==> config.mk <==
export PLATFORM = asap7
export DESIGN_NAME = basilisk_writeback_arbiter
export DESIGN_NICKNAME = d
export VERILOG_FILES = /design/src/rtl/basilisk_pkg.sv /design/src/rtl/basilisk_rr_arbiter.sv /design/src/rtl/basilisk_writeback_arbiter.sv
export SDC_FILE = /design/constraint.sdc
export NUM_CORES = 1
export LEC_CHECK = 0
export BUFFER_PORTS_ARGS = -buffer_cell BUFx2_ASAP7_75t_R
export CAP_MARGIN = 20
export CELL_PAD_IN_SITES_DETAIL_PLACEMENT = 0
export CELL_PAD_IN_SITES_GLOBAL_PLACEMENT = 1
export CORE_MARGIN = 2
export CORE_UTILIZATION = 37
export CORNER = TC
export CTS_BUF_LIST = BUFx4_ASAP7_75t_R
export CTS_CLUSTER_DIAMETER = 10
export DETAILED_ROUTE_END_ITERATION = 16
export GPL_ROUTABILITY_DRIVEN = 0
export PLACE_DENSITY_LB_ADDON = 0.2
export SLEW_MARGIN = 20
export SYNTH_ARGS = -nofsm -noshare
export SYNTH_HDL_FRONTEND = slang
export SYNTH_SLANG_ARGS = --single-unit
==> constraint.sdc <==
# times in ps, capacitances in fF
create_clock -name clk -period 369 [get_ports clk]
set_input_delay 55.35 -clock clk [delete_from_list [all_inputs] [get_ports clk]]
set_output_delay 55.35 -clock clk [all_outputs]
set_load 2 [all_outputs]
==> src/rtl/basilisk_pkg.sv <==
// Shared FPU writeback types: the result payload that travels from each FPU
// pipe to the FP register-file write port, and the default number of such pipes.
package basilisk_pkg;

  localparam int BASILISK_WRITEBACK_PORTS = 4;
  localparam int BASILISK_REG_ADDR_W      = 5;
  localparam int BASILISK_OFFSET_ADDR_W   = 5;
  localparam int BASILISK_RESULT_W        = 32;

  typedef struct packed {
    logic [BASILISK_REG_ADDR_W-1:0]    dest_reg_addr;
    logic [BASILISK_OFFSET_ADDR_W-1:0] dest_offset_addr;
    logic [BASILISK_RESULT_W-1:0]      result;
  } basilisk_writeback_result_t;

endpackage

==> src/rtl/basilisk_rr_arbiter.sv <==
// Combinational rotating-priority selector: grants the first set request
// bit found searching upward from ptr, wrapping modulo NUM_INPUTS.
module basilisk_rr_arbiter #(
  parameter int NUM_INPUTS = 4,
  localparam int IDX_W = (NUM_INPUTS > 1) ? $clog2(NUM_INPUTS) : 1
) (
  input  logic [NUM_INPUTS-1:0] request,
  input  logic [IDX_W-1:0]      ptr,
  output logic [NUM_INPUTS-1:0] grant,
  output logic [IDX_W-1:0]      grant_index
);

  logic             found_s;
  logic [IDX_W-1:0] idx_s;

  // Walk candidates in priority order; the first requester seen wins.
  always_comb begin
    grant       = '0;
    grant_index = '0;
    found_s     = 1'b0;
    idx_s       = '0;
    for (int k = 0; k < NUM_INPUTS; k++) begin
      idx_s = IDX_W'((int'(ptr) + k) % NUM_INPUTS);
      if (!found_s && request[idx_s]) begin
        found_s            = 1'b1;
        grant[idx_s]       = 1'b1;
        grant_index        = idx_s;
      end else begin
        found_s = found_s;
      end
    end
  end

endmodule

==> src/rtl/basilisk_writeback_arbiter.sv <==
// Arbitrates the FPU result streams onto the single FP register-file write
// port through a one-deep registered output stage with round-robin fairness.
module basilisk_writeback_arbiter
  import basilisk_pkg::*;
#(
  parameter int NUM_INPUTS = BASILISK_WRITEBACK_PORTS,
  localparam int IDX_W = (NUM_INPUTS > 1) ? $clog2(NUM_INPUTS) : 1
) (
  input  logic                       clk,
  input  logic                       rst,
  input  logic [NUM_INPUTS-1:0]      in_valid,
  output logic [NUM_INPUTS-1:0]      in_ready,
  input  basilisk_writeback_result_t in_result [NUM_INPUTS],
  output logic                       out_valid,
  input  logic                       out_ready,
  output basilisk_writeback_result_t out_result,
  output logic [IDX_W-1:0]           out_source
);

  logic [IDX_W-1:0]      ptr_r;
  logic [NUM_INPUTS-1:0] grant_s;
  logic [IDX_W-1:0]      grant_index_s;
  logic                  load_en_s;
  logic                  any_grant_s;

  basilisk_rr_arbiter #(
    .NUM_INPUTS (NUM_INPUTS)
  ) u_rr_arbiter (
    .request     (in_valid),
    .ptr         (ptr_r),
    .grant       (grant_s),
    .grant_index (grant_index_s)
  );

  // The output register can take a new beat when empty or being drained now.
  always_comb begin
    load_en_s   = !out_valid || out_ready;
    any_grant_s = |grant_s;
  end

  // Only the winner sees ready, and nobody does while reset or stalled.
  always_comb begin
    if (rst) begin
      in_ready = '0;
    end else if (load_en_s) begin
      in_ready = grant_s;
    end else begin
      in_ready = '0;
    end
  end

  // Output stage and priority pointer; reset drops any held beat.
  always_ff @(posedge clk) begin
    if (rst) begin
      out_valid  <= 1'b0;
      out_result <= '0;
      out_source <= '0;
      ptr_r      <= '0;
    end else if (load_en_s) begin
      if (any_grant_s) begin
        out_valid  <= 1'b1;
        out_result <= in_result[grant_index_s];
        out_source <= grant_index_s;
        if (grant_index_s == IDX_W'(NUM_INPUTS - 1)) begin
          ptr_r <= '0;
        end else begin
          ptr_r <= grant_index_s + IDX_W'(1);
        end
      end else begin
        out_valid <= 1'b0;
      end
    end else begin
      out_valid <= out_valid;
    end
  end

endmodule
==> flow_metrics.tcl, run 1 <==
set metrics [dict create \
    dp.cells 729 \
    crit_fanout 10 \
    finalSetupTns_ps 0 \
    h-tree-depth 2 \
    synthMostInstantiatedCell "OA211x2" \
    critPathArrivalTime_ps 302 \
    hold_viol_final 0 \
    cts_tree "done" \
    drt-wirelength-per-cell_um 2.809 \
    netSwitchingPower_mw 0.2131 \
    root_buffer "BUFx4" \
    chipHeight_um 16.71 \
    timing.final.crit_share 0.9697 \
    synth_top_cells_by_count "128 x OA211x2, 51 x INVx1, 47 x AO21x1, 47 x BUFx2, 47 x DFFHQNx1" \
    p_sw_frac 0.3536 \
    seq_area_frac_synth 0.2293 \
    syn_area_per_cell_sq_um 0.1294 \
    drt.antenna.violating_nets 0 \
    path_clk_slew_ps 27 \
    critPathLaunch "ptr_r[1]" \
    path_class "flip-flop to primary output" \
    io_pins 224 \
    synthFlopType "DFFHQNx1" \
    fin_skew_ps 2.910 \
    async_reset_ff_frac 0 \
    post_cts_resized 0 \
    crit_path_end "in_ready[2]" \
    required_ps 314 \
    dr.pass1.iters 4 \
    clk_latency_ps 59 \
    globalRouteOverflowTotal 0 \
    wirelength_mm 2.076 \
    hold_path_class "input pin to flip-flop" \
    fmax_mhz 2795 \
    viasPerCell 7.770 \
    reg2reg_from "ptr_r[1]" \
    yosys_warnings 1 \
    drive_above_1_share 0.6770 \
    min_from "rst" \
    dpl.hpwl_mm 1.578 \
    cts_made_buffers 5 \
    cts.sinks 47 \
    rows 46 \
    seqPwrFrac 0.338 \
    worst_r2r_endpoint "out_result[18]" \
    cp_slowest_cell "DFFHQNx1" \
    instances_no_fill 739 \
    initial_core_util 0.3809 \
    fin_nets 822 \
    synth_cell_types 25 \
    ir_worst_vdd_v 0.002315 \
    worst_pin_slew_ps 140.3 \
    dieArea_sq_um 279.2 \
    cp_cell_sequence "BUFx3 -> BUFx6f -> NAND2x1 -> OA21x2 -> AND3x1 -> BUFx2" \
    p_per_area_nw_per_um2 7922 \
    ys_ff_latch 47 \
    first_global_vias 5277 \
    total_leakage_power_nw 63.63 \
    synthesis.area_sq_um 59.78 \
    grt_pass1_wl_mm 3.007 \
    portBuffers 223 \
    clk_path_buf_depth 2 \
    setup_violations 0 \
    report.final.slew_viol_count 0 \
    rsz0062_at_grt "false" \
    slowest_delay_ps 68 \
    rrSetupSlack_ps 37 \
    clkPwrFrac 0.131 \
    die_w_um 16.71 \
    worst_slew_margin_rel 0.5615 \
    syn_nets 637 \
    grt_max_degree 55 \
    startpoint_type "flip-flop" \
    syn_to_final_growth_pct 27.24 \
    netlist_instances 462 \
    synth_top_area_share 0.2498 \
    combPwrFrac 0.531 \
    fp.coreArea_sq_um 156.9 \
    antenna_cells 0 \
    r2r_cells 8 \
    drv_cap 0 \
    drc 0 \
    status "completed" \
    min_period_ps 357.8 \
    vias 5742 \
    drt_iter0_markers 192 \
    crit_path_end_kind "primary output" \
    cell_internal_pwr_mw 0.3895 \
    synth_area_leaders "OA211x2 25%, DFFHQNx1 23%, OA31x2 15%" \
    synth_area_leader_cell "OA211x2" \
    grt_usage 0.08473 \
    final_util 0.4847 \
]
state kept, by name (all words and copies together) (netlist names):
| signal | cells |
|---|---|
| out_result | 42 |
| out_source | 2 |
| out_valid | 1 |
| ptr_r | 2 |
per-layer routing:
layer | vias up | wire length, um | track usage
M7 | - | 0 | 0
M4 | 169 | 231 | 0.03774
M1 | 2179 | - | -
M6 | 0 | 0 | 0
M2 | 2982 | 751 | 0.1716
M3 | 412 | 849 | 0.1486
M5 | 0 | 243 | 0.06118
power by group through the flow:
| stage | combinational, mW | clock, mW | sequential (mW) |
|---|---|---|---|
| 2_1_floorplan | 0.247 | 0 | 0.208 |
| 3_5_place_dp | 0.317 | 0 | 0.210 |
| 3_3_place_gp | 0.316 | 0 | 0.211 |
| 6_report | 0.320 | 0.0788 | 0.204 |
| 5_1_grt | 0.335 | 0.0851 | 0.205 |
| 4_1_cts | 0.320 | 0.0808 | 0.204 |
repair_timing:
item	CTS	global route
pin swaps	0	1
gates cloned	0	0
endpoints found under the setup margin	1	1
hold buffers	0	0
setup buffers	1	2
endpoints found under the hold margin	0	0
worst min path at each step:
stage,to,slack [ps],depth (start not counted)
2_1_floorplan,out_source[0],53,1
6_report,out_source[0],8,2
5_1_grt,out_source[0],4,2
3_3_place_gp,out_result[41],68,2
3_5_place_dp,out_result[41],69,2
4_1_cts,out_source[0],6,2
final cells by class:
cell class / count / area, sq um
timing repair buffer: 245 / 18.53
inverter: 52 / 2.289
fill: 871 / 80.88
clock inverter: 2 / 0.1604
multi-input combinational: 296 / 38.19
sequential: 47 / 13.71
clock buffer: 5 / 0.5103
tap: 92 / 2.683
logic make-up (layout without fill, tap and decap cells):
logic type,count (synthesis),in the layout,share of synthesized area
and+or+nand+nor,23,23,0.03659
buffers and inverters,119,304,0.1322
DFF,47,47,0.2293
AOI/OAI and AO/OA,272,272,0.5993
xor gates and xnor gates,1,1,0.002683
placed cells by master (no fill, tap or decap):
master,Yosys,layout
AO21x1,47,46
NOR2x1,5,5
OAI22x1,1,1
INVx2,1,1
OAI21x1,3,3
AO221x1,43,43
INVx3,0,1
OR3x1,1,1
AO32x1,1,1
OA21x2,7,7
INVx4,0,1
OA31x2,42,42
BUFx6f,7,6
BUFx2,47,223
NAND2x1,3,3
AND2x4,2,2
AND3x1,5,5
AO21x2,0,1
AND2x2,3,3
BUFx3,12,16
XNOR2x2,1,1
INVx1,51,51
AND4x1,2,2
OR3x2,1,1
OR4x1,1,1
OA211x2,128,128
BUFx4,0,5
DFFHQNx1,47,47
critical path: cells and delay by family, from the launching register on:
| kind | cells | cell delay [ps] |
|---|---|---|
| buffers and inverters | 3 | 76 |
| DFF | 1 | 68 |
| and+or+nand+nor | 2 | 61 |
| AOI/OAI and AO/OA | 1 | 36 |
through the flow:
step	hold slack (ps)	total power [mW]	setup slack, ps	instance area (sq um)
global placement	68.33	0.5267	41.88	75.07
finish	7.991	0.6026	11.18	76.06
floorplan	52.51	0.4552	57.52	59.78
global route	4.489	0.6250	0.5224	76.06
CTS	6.145	0.6040	3.231	75.83
detailed placement	69.07	0.5278	38.98	75.07
No activity file was read; power rests on OpenSTA's default activity.
==> run 2: changes to the inputs <==
==> constraint.sdc (replaced) <==
# times in ps, capacitances in fF
create_clock -name clk -period 369 [get_ports clk]
set_input_delay 55.35 -clock clk [delete_from_list [all_inputs] [get_ports clk]]
set_output_delay 55.35 -clock clk [all_outputs]
set_load 5 [all_outputs]
==> run 2 against run 1 <==
Effect of this change:
- via count grew 2.2%
- critical path depth unchanged
- utilization about the same
==> flow_metrics.tcl, run 2 (synthesis gave the netlist of run 1 again) <==
set metrics [dict create \
    startpoint_type "flip-flop" \
    ctsHoldBuffers 0 \
    timing.final.crit_share 0.9762 \
    antenna_cells 0 \
    setup_violations 0 \
    viasPerCell 7.932 \
    syn_to_final_growth_pct 27.37 \
    fin_skew_ps 3.539 \
    p_per_area_nw_per_um2 8370 \
    drt.antenna.violating_nets 0 \
    crit_path_end_kind "primary output" \
    drc 0 \
    cp_common_cell "BUFx3" \
    wirelength_mm 2.093 \
    cts_made_buffers 5 \
    num-fill-cells 850 \
    min_from "rst" \
    critPathArrivalTime_ps 305 \
    fmax_mhz 2776 \
    regMostFlops "out_result" \
    grt_max_degree 62 \
    fin_nets 822 \
    path_class "flip-flop to primary output" \
    critPathTopFamily "buffers and inverters" \
    cp_num_buf_inv 3 \
    hold_viol_final 0 \
    chipHeight_um 16.71 \
    drt_iter0_markers 203 \
    clk_path_buf_depth 2 \
    status "completed" \
    dieArea_sq_um 279.2 \
    crit_fanout 24 \
    drive_above_1_share 0.6806 \
    cts.sinks 47 \
    final_cell_mix "223 x BUFx2, 128 x OA211x2, 51 x INVx1" \
    reg2reg_from "ptr_r[0]" \
    worst_slew_margin_rel 0.5783 \
    top_regs "out_result: 42 flops, out_source: 2 flops, ptr_r: 2 flops" \
    pre_cts_slack_ps 37.55 \
    initial_core_util 0.3809 \
    critPathLaunch "ptr_r[0]" \
    dpl.hpwl_mm 1.576 \
    dr.pass1.iters 4 \
    path_clk_slew_ps 28 \
    largest_reg_flops 42 \
    required_ps 314 \
    fp.coreArea_sq_um 156.9 \
    drt-wirelength-per-cell_um 2.828 \
    first_global_vias 5331 \
    finalSetupTns_ps 0 \
    die_w_um 16.71 \
    vias 5870 \
    fin_ws_ps 8.765 \
    layout_commonest_cell "BUFx2" \
    grt_pass1_wl_mm 3.021 \
    cp_cell_sequence "BUFx3 -> AO21x2 -> BUFx3 -> OA21x2 -> AND3x1 -> BUFx2" \
    hold_path_class "input pin to flip-flop" \
    portBuffers 223 \
    grt_usage 0.08533 \
    globalRouteOverflowTotal 0 \
    clk_latency_ps 60 \
    io_pins 224 \
    report.final.slew_viol_count 0 \
    rsz0062_at_grt "false" \
    drv_cap 0 \
    slowest_delay_ps 63 \
    ir_worst_vdd_v 0.002126 \
    root_buffer "BUFx4" \
    worst_pin_slew_ps 134.9 \
    total_leakage_power_nw 63.70 \
    cp_slowest_cell "DFFHQNx2" \
    min_period_ps 360.2 \
    rows 46 \
    h-tree-depth 2 \
    cts_tree "done" \
]
==> run 2: changes by cell type in the layout (fill, tap and decap cells not counted) <==
| cell | previous run | this run |
|---|---|---|
| BUFx4f | 0 | 1 |
| INVx2 | 1 | 2 |
| INVx4 | 1 | 0 |
| DFFHQNx1 | 47 | 45 |
| DFFHQNx2 | 0 | 2 |
| INVx5 | 0 | 1 |
| BUFx6f | 6 | 5 |
==> run 2: where the power goes <==
part / switching, mW / internal [mW] / total, mW
Sequential: 0.00928 / 0.195 / 0.204
Clock: 0.0544 / 0.0283 / 0.0827
Combinational: 0.183 / 0.168 / 0.351
==> run 2: area by class of cell <==
class / instances / area [sq um] / area share
tap: 92 / 2.683 / 0.03524
multi-input combinational: 296 / 38.19 / 0.5015
clock inverter: 3 / 0.2333 / 0.003064
sequential: 47 / 13.73 / 0.1804
clock buffer: 5 / 0.5103 / 0.006702
inverter: 52 / 2.289 / 0.03007
timing repair buffer: 245 / 18.50 / 0.2430
==> run 2: path summary, 6_finish.rpt <==
| path | endpoint | slack (ps) | depth (start not counted) |
|---|---|---|---|
| worst max-delay path | in_ready[2] | 9 | 6 |
| worst min-delay path | out_source[0] | 6 | 2 |
| worst max register to register | out_result[9] | 41 | 8 |
| worst min register to register | out_result[41] | 68 | 2 |
==> run 2: metal layers <==
| layer | global-route usage | up-vias | wire length (um) |
|---|---|---|---|
| M3 | 0.1513 | 451 | 876 |
| M1 | - | 2180 | - |
| M5 | 0.06276 | 0 | 253 |
| M2 | 0.1657 | 3073 | 706 |
| M4 | 0.04303 | 166 | 257 |
| M7 | 0 | - | 0 |
| M6 | 0 | 0 | 0 |
==> run 2: timing repair <==
action,CTS,global route
pin swaps,0,1
gates resized for setup,2,1
gates cloned,0,0
setup buffers,5,0
endpoints found under the hold margin,0,0
setup endpoints to repair,2,2
==> run 2: per-stage QoR <==
stage / power, mW / std cells / utilization / hold WS, ps / cell area [sq um]
floorplan: 0.4863 / 462 / - / 52.51 / 59.78
detailed placement: 0.5572 / 727 / 0.4772 / 68.34 / 74.90
CTS: 0.6407 / 740 / 0.4850 / 4.570 / 76.11
global placement: 0.5553 / 727 / 0.4772 / 68.50 / 74.90
finish: 0.6373 / 740 / 0.4851 / 6.252 / 76.14
global route: 0.6594 / 740 / 0.4851 / 2.615 / 76.14
==> run 2: worst register-to-register path, stage by stage, from the launching register on <==
cell,delay (ps)
DFFHQNx2,66
BUFx3,26
BUFx3,20
INVx1,14
AND4x1,39
BUFx3,47
OA31x2,59
OA211x2,26
AO221x1,21
==> run 3: changes to the inputs <==
--- a/config.mk
+++ b/config.mk
@@ -10,7 +10,7 @@
 export CELL_PAD_IN_SITES_DETAIL_PLACEMENT = 0
 export CELL_PAD_IN_SITES_GLOBAL_PLACEMENT = 1
 export CORE_MARGIN = 2
-export CORE_UTILIZATION = 37
+export CORE_UTILIZATION = 34
 export CORNER = TC
 export CTS_BUF_LIST = BUFx4_ASAP7_75t_R
 export CTS_CLUSTER_DIAMETER = 10
==> constraint.sdc (replaced) <==
# times in ps, capacitances in fF
create_clock -name clk -period 344 [get_ports clk]
set_input_delay 51.6 -clock clk [delete_from_list [all_inputs] [get_ports clk]]
set_output_delay 51.6 -clock clk [all_outputs]
set_load 5 [all_outputs]
==> run 3 against run 2 <==
Effect of this change:
- register-to-register slack got worse by 28 ps
- sequential power increased by 7%
- die area increased by 6.7%
- clock power increased by 9.3%
- flip-flop and latch count unchanged
- cell count increased by 0.68%
- sequential share of layout area decreased by 0.13 points
- largest cell class unchanged
- largest power group unchanged
==> flow_metrics.tcl, run 3 (synthesis gave the netlist of run 1 again) <==
set metrics [dict create \
    worst_pin_slew_ps 144.3 \
    die_w_um 17.26 \
    final_util 0.4487 \
    clk_path_buf_depth 2 \
    path_class "flip-flop to primary output" \
    antenna_cells 0 \
    p_per_area_nw_per_um2 9024 \
    clk_latency_ps 59 \
    holdPathStages 2 \
    grt_max_degree 55 \
    rows 48 \
    setup_violations 0 \
    cp_common_cell "AND2x4" \
    globalRouteOverflowTotal 0 \
    top_regs "out_result: 42 flops, out_source: 2 flops, ptr_r: 2 flops" \
    rrSetupSlack_ps 12 \
    critPathArrivalTime_ps 290 \
    drive_above_1_share 0.6810 \
    pre_cts_slack_ps 9.548 \
    dpl.hpwl_mm 1.604 \
    fin_nets 823 \
    path_clk_slew_ps 30 \
    cp_num_buf_inv 2 \
    h-tree-depth 2 \
    cts_tree "done" \
    worst_r2r_endpoint "out_result[9]" \
    drt.antenna.violating_nets 0 \
    viasPerCell 8.094 \
    multi_input_area_sq_um 38.26 \
    ctsHoldBuffers 0 \
    cts_made_buffers 5 \
    crit_path_end_kind "primary output" \
    dp.cells 731 \
    cp_slowest_cell "DFFHQNx1" \
    drt-wirelength-per-cell_um 2.956 \
    io_pins 224 \
    timing.final.crit_share 0.9930 \
    min_from "rst" \
    vias 6030 \
    startpoint_type "flip-flop" \
    hold_path_class "input pin to flip-flop" \
    report.final.slew_viol_count 0 \
    regMostFlops "out_result" \
    cts.sinks 47 \
    slowest_delay_ps 68 \
    required_ps 292 \
    chipHeight_um 17.26 \
    num-fill-cells 946 \
    portBuffers 223 \
    grt_usage 0.08489 \
    first_global_vias 5357 \
    ir_worst_vdd_v 0.002500 \
    grt_pass1_wl_mm 3.213 \
    initial_core_util 0.3501 \
    fmax_mhz 2928 \
    total_leakage_power_nw 64.51 \
    p_total_mw 0.6914 \
    status "completed" \
    dieArea_sq_um 297.9 \
    fin_ws_ps 2.414 \
    fin_skew_ps 2.489 \
    worst_slew_margin_rel 0.5490 \
    r2r_cells 8 \
    drt_iter0_markers 283 \
    hold_viol_final 0 \
    root_buffer "BUFx4" \
    rsz0062_at_grt "true" \
    cp_cell_sequence "BUFx3 -> AND2x4 -> OR3x1 -> OR3x2 -> AND2x4 -> BUFx6f" \
    fp.coreArea_sq_um 170.8 \
    layout_commonest_cell "BUFx2" \
    final_cell_mix "222 x BUFx2, 128 x OA211x2, 51 x INVx1" \
    drc 0 \
    syn_to_final_growth_pct 28.17 \
    drv_cap 0 \
    min_period_ps 341.6 \
    critPathTopFamily "simple AND/OR/NAND/NOR gates" \
    largest_reg_flops 42 \
    reg2reg_from "ptr_r[1]" \
    wirelength_mm 2.202 \
    regArea_sq_um 13.72 \
    instances_no_fill 745 \
    dr.pass1.iters 4 \
    crit_fanout 5 \
    holdPathEnd "out_source[0]" \
]
## run 3: power by group
part | total (mW) | internal, mW | switching, mW
registers | 0.218 | 0.208 | 0.00997
logic | 0.382 | 0.183 | 0.199
clock network | 0.0904 | 0.0304 | 0.0600
## run 3: how the worst max path moves through the flow
stage,start,to,slack [ps],depth (start not counted)
floorplan,ptr_r[1],in_ready[1],29,8
global placement,in_valid[0],out_result[41],12,7
detailed placement,in_valid[0],out_result[41],10,7
CTS,ptr_r[1],in_ready[1],-1,6
global route,ptr_r[1],in_ready[1],-8,6
finish,ptr_r[1],in_ready[1],2,6
## run 3: metrics by stage
stage	hold slack [ps]	cell area [sq um]	TNS (ps)
6_report	1.793	76.62	0
3_5_place_dp	68.72	75.19	0
3_3_place_gp	68.71	75.19	0
2_1_floorplan	48.76	59.78	0
5_1_grt	0.8707	76.62	-7.784
4_1_cts	0.1446	76.60	-1.363
## run 3: what timing repair did
item / in CTS / in global routing
gates resized for setup: 5 / 1
pin swaps: 3 / 2
endpoints found under the setup margin: 2 / 2
setup buffers: 6 / 0
## run 3: routing by layer
metal	track usage	wire [um]	vias up
M1	-	-	2182
M2	0.1774	798	3222
M3	0.1499	923	466
M4	0.04287	270	150
M5	0.04913	209	6
M6	0	0	4
M7	0	0	-
## run 3: layout make-up
type,count,area share
Multi-Input combinational cell,296,0.4993
Timing Repair Buffer,246,0.2455
Sequential cell,47,0.1791
Tap cell,96,0.03654
Inverter,52,0.02988
Clock buffer,5,0.006660
Clock inverter,3,0.003045
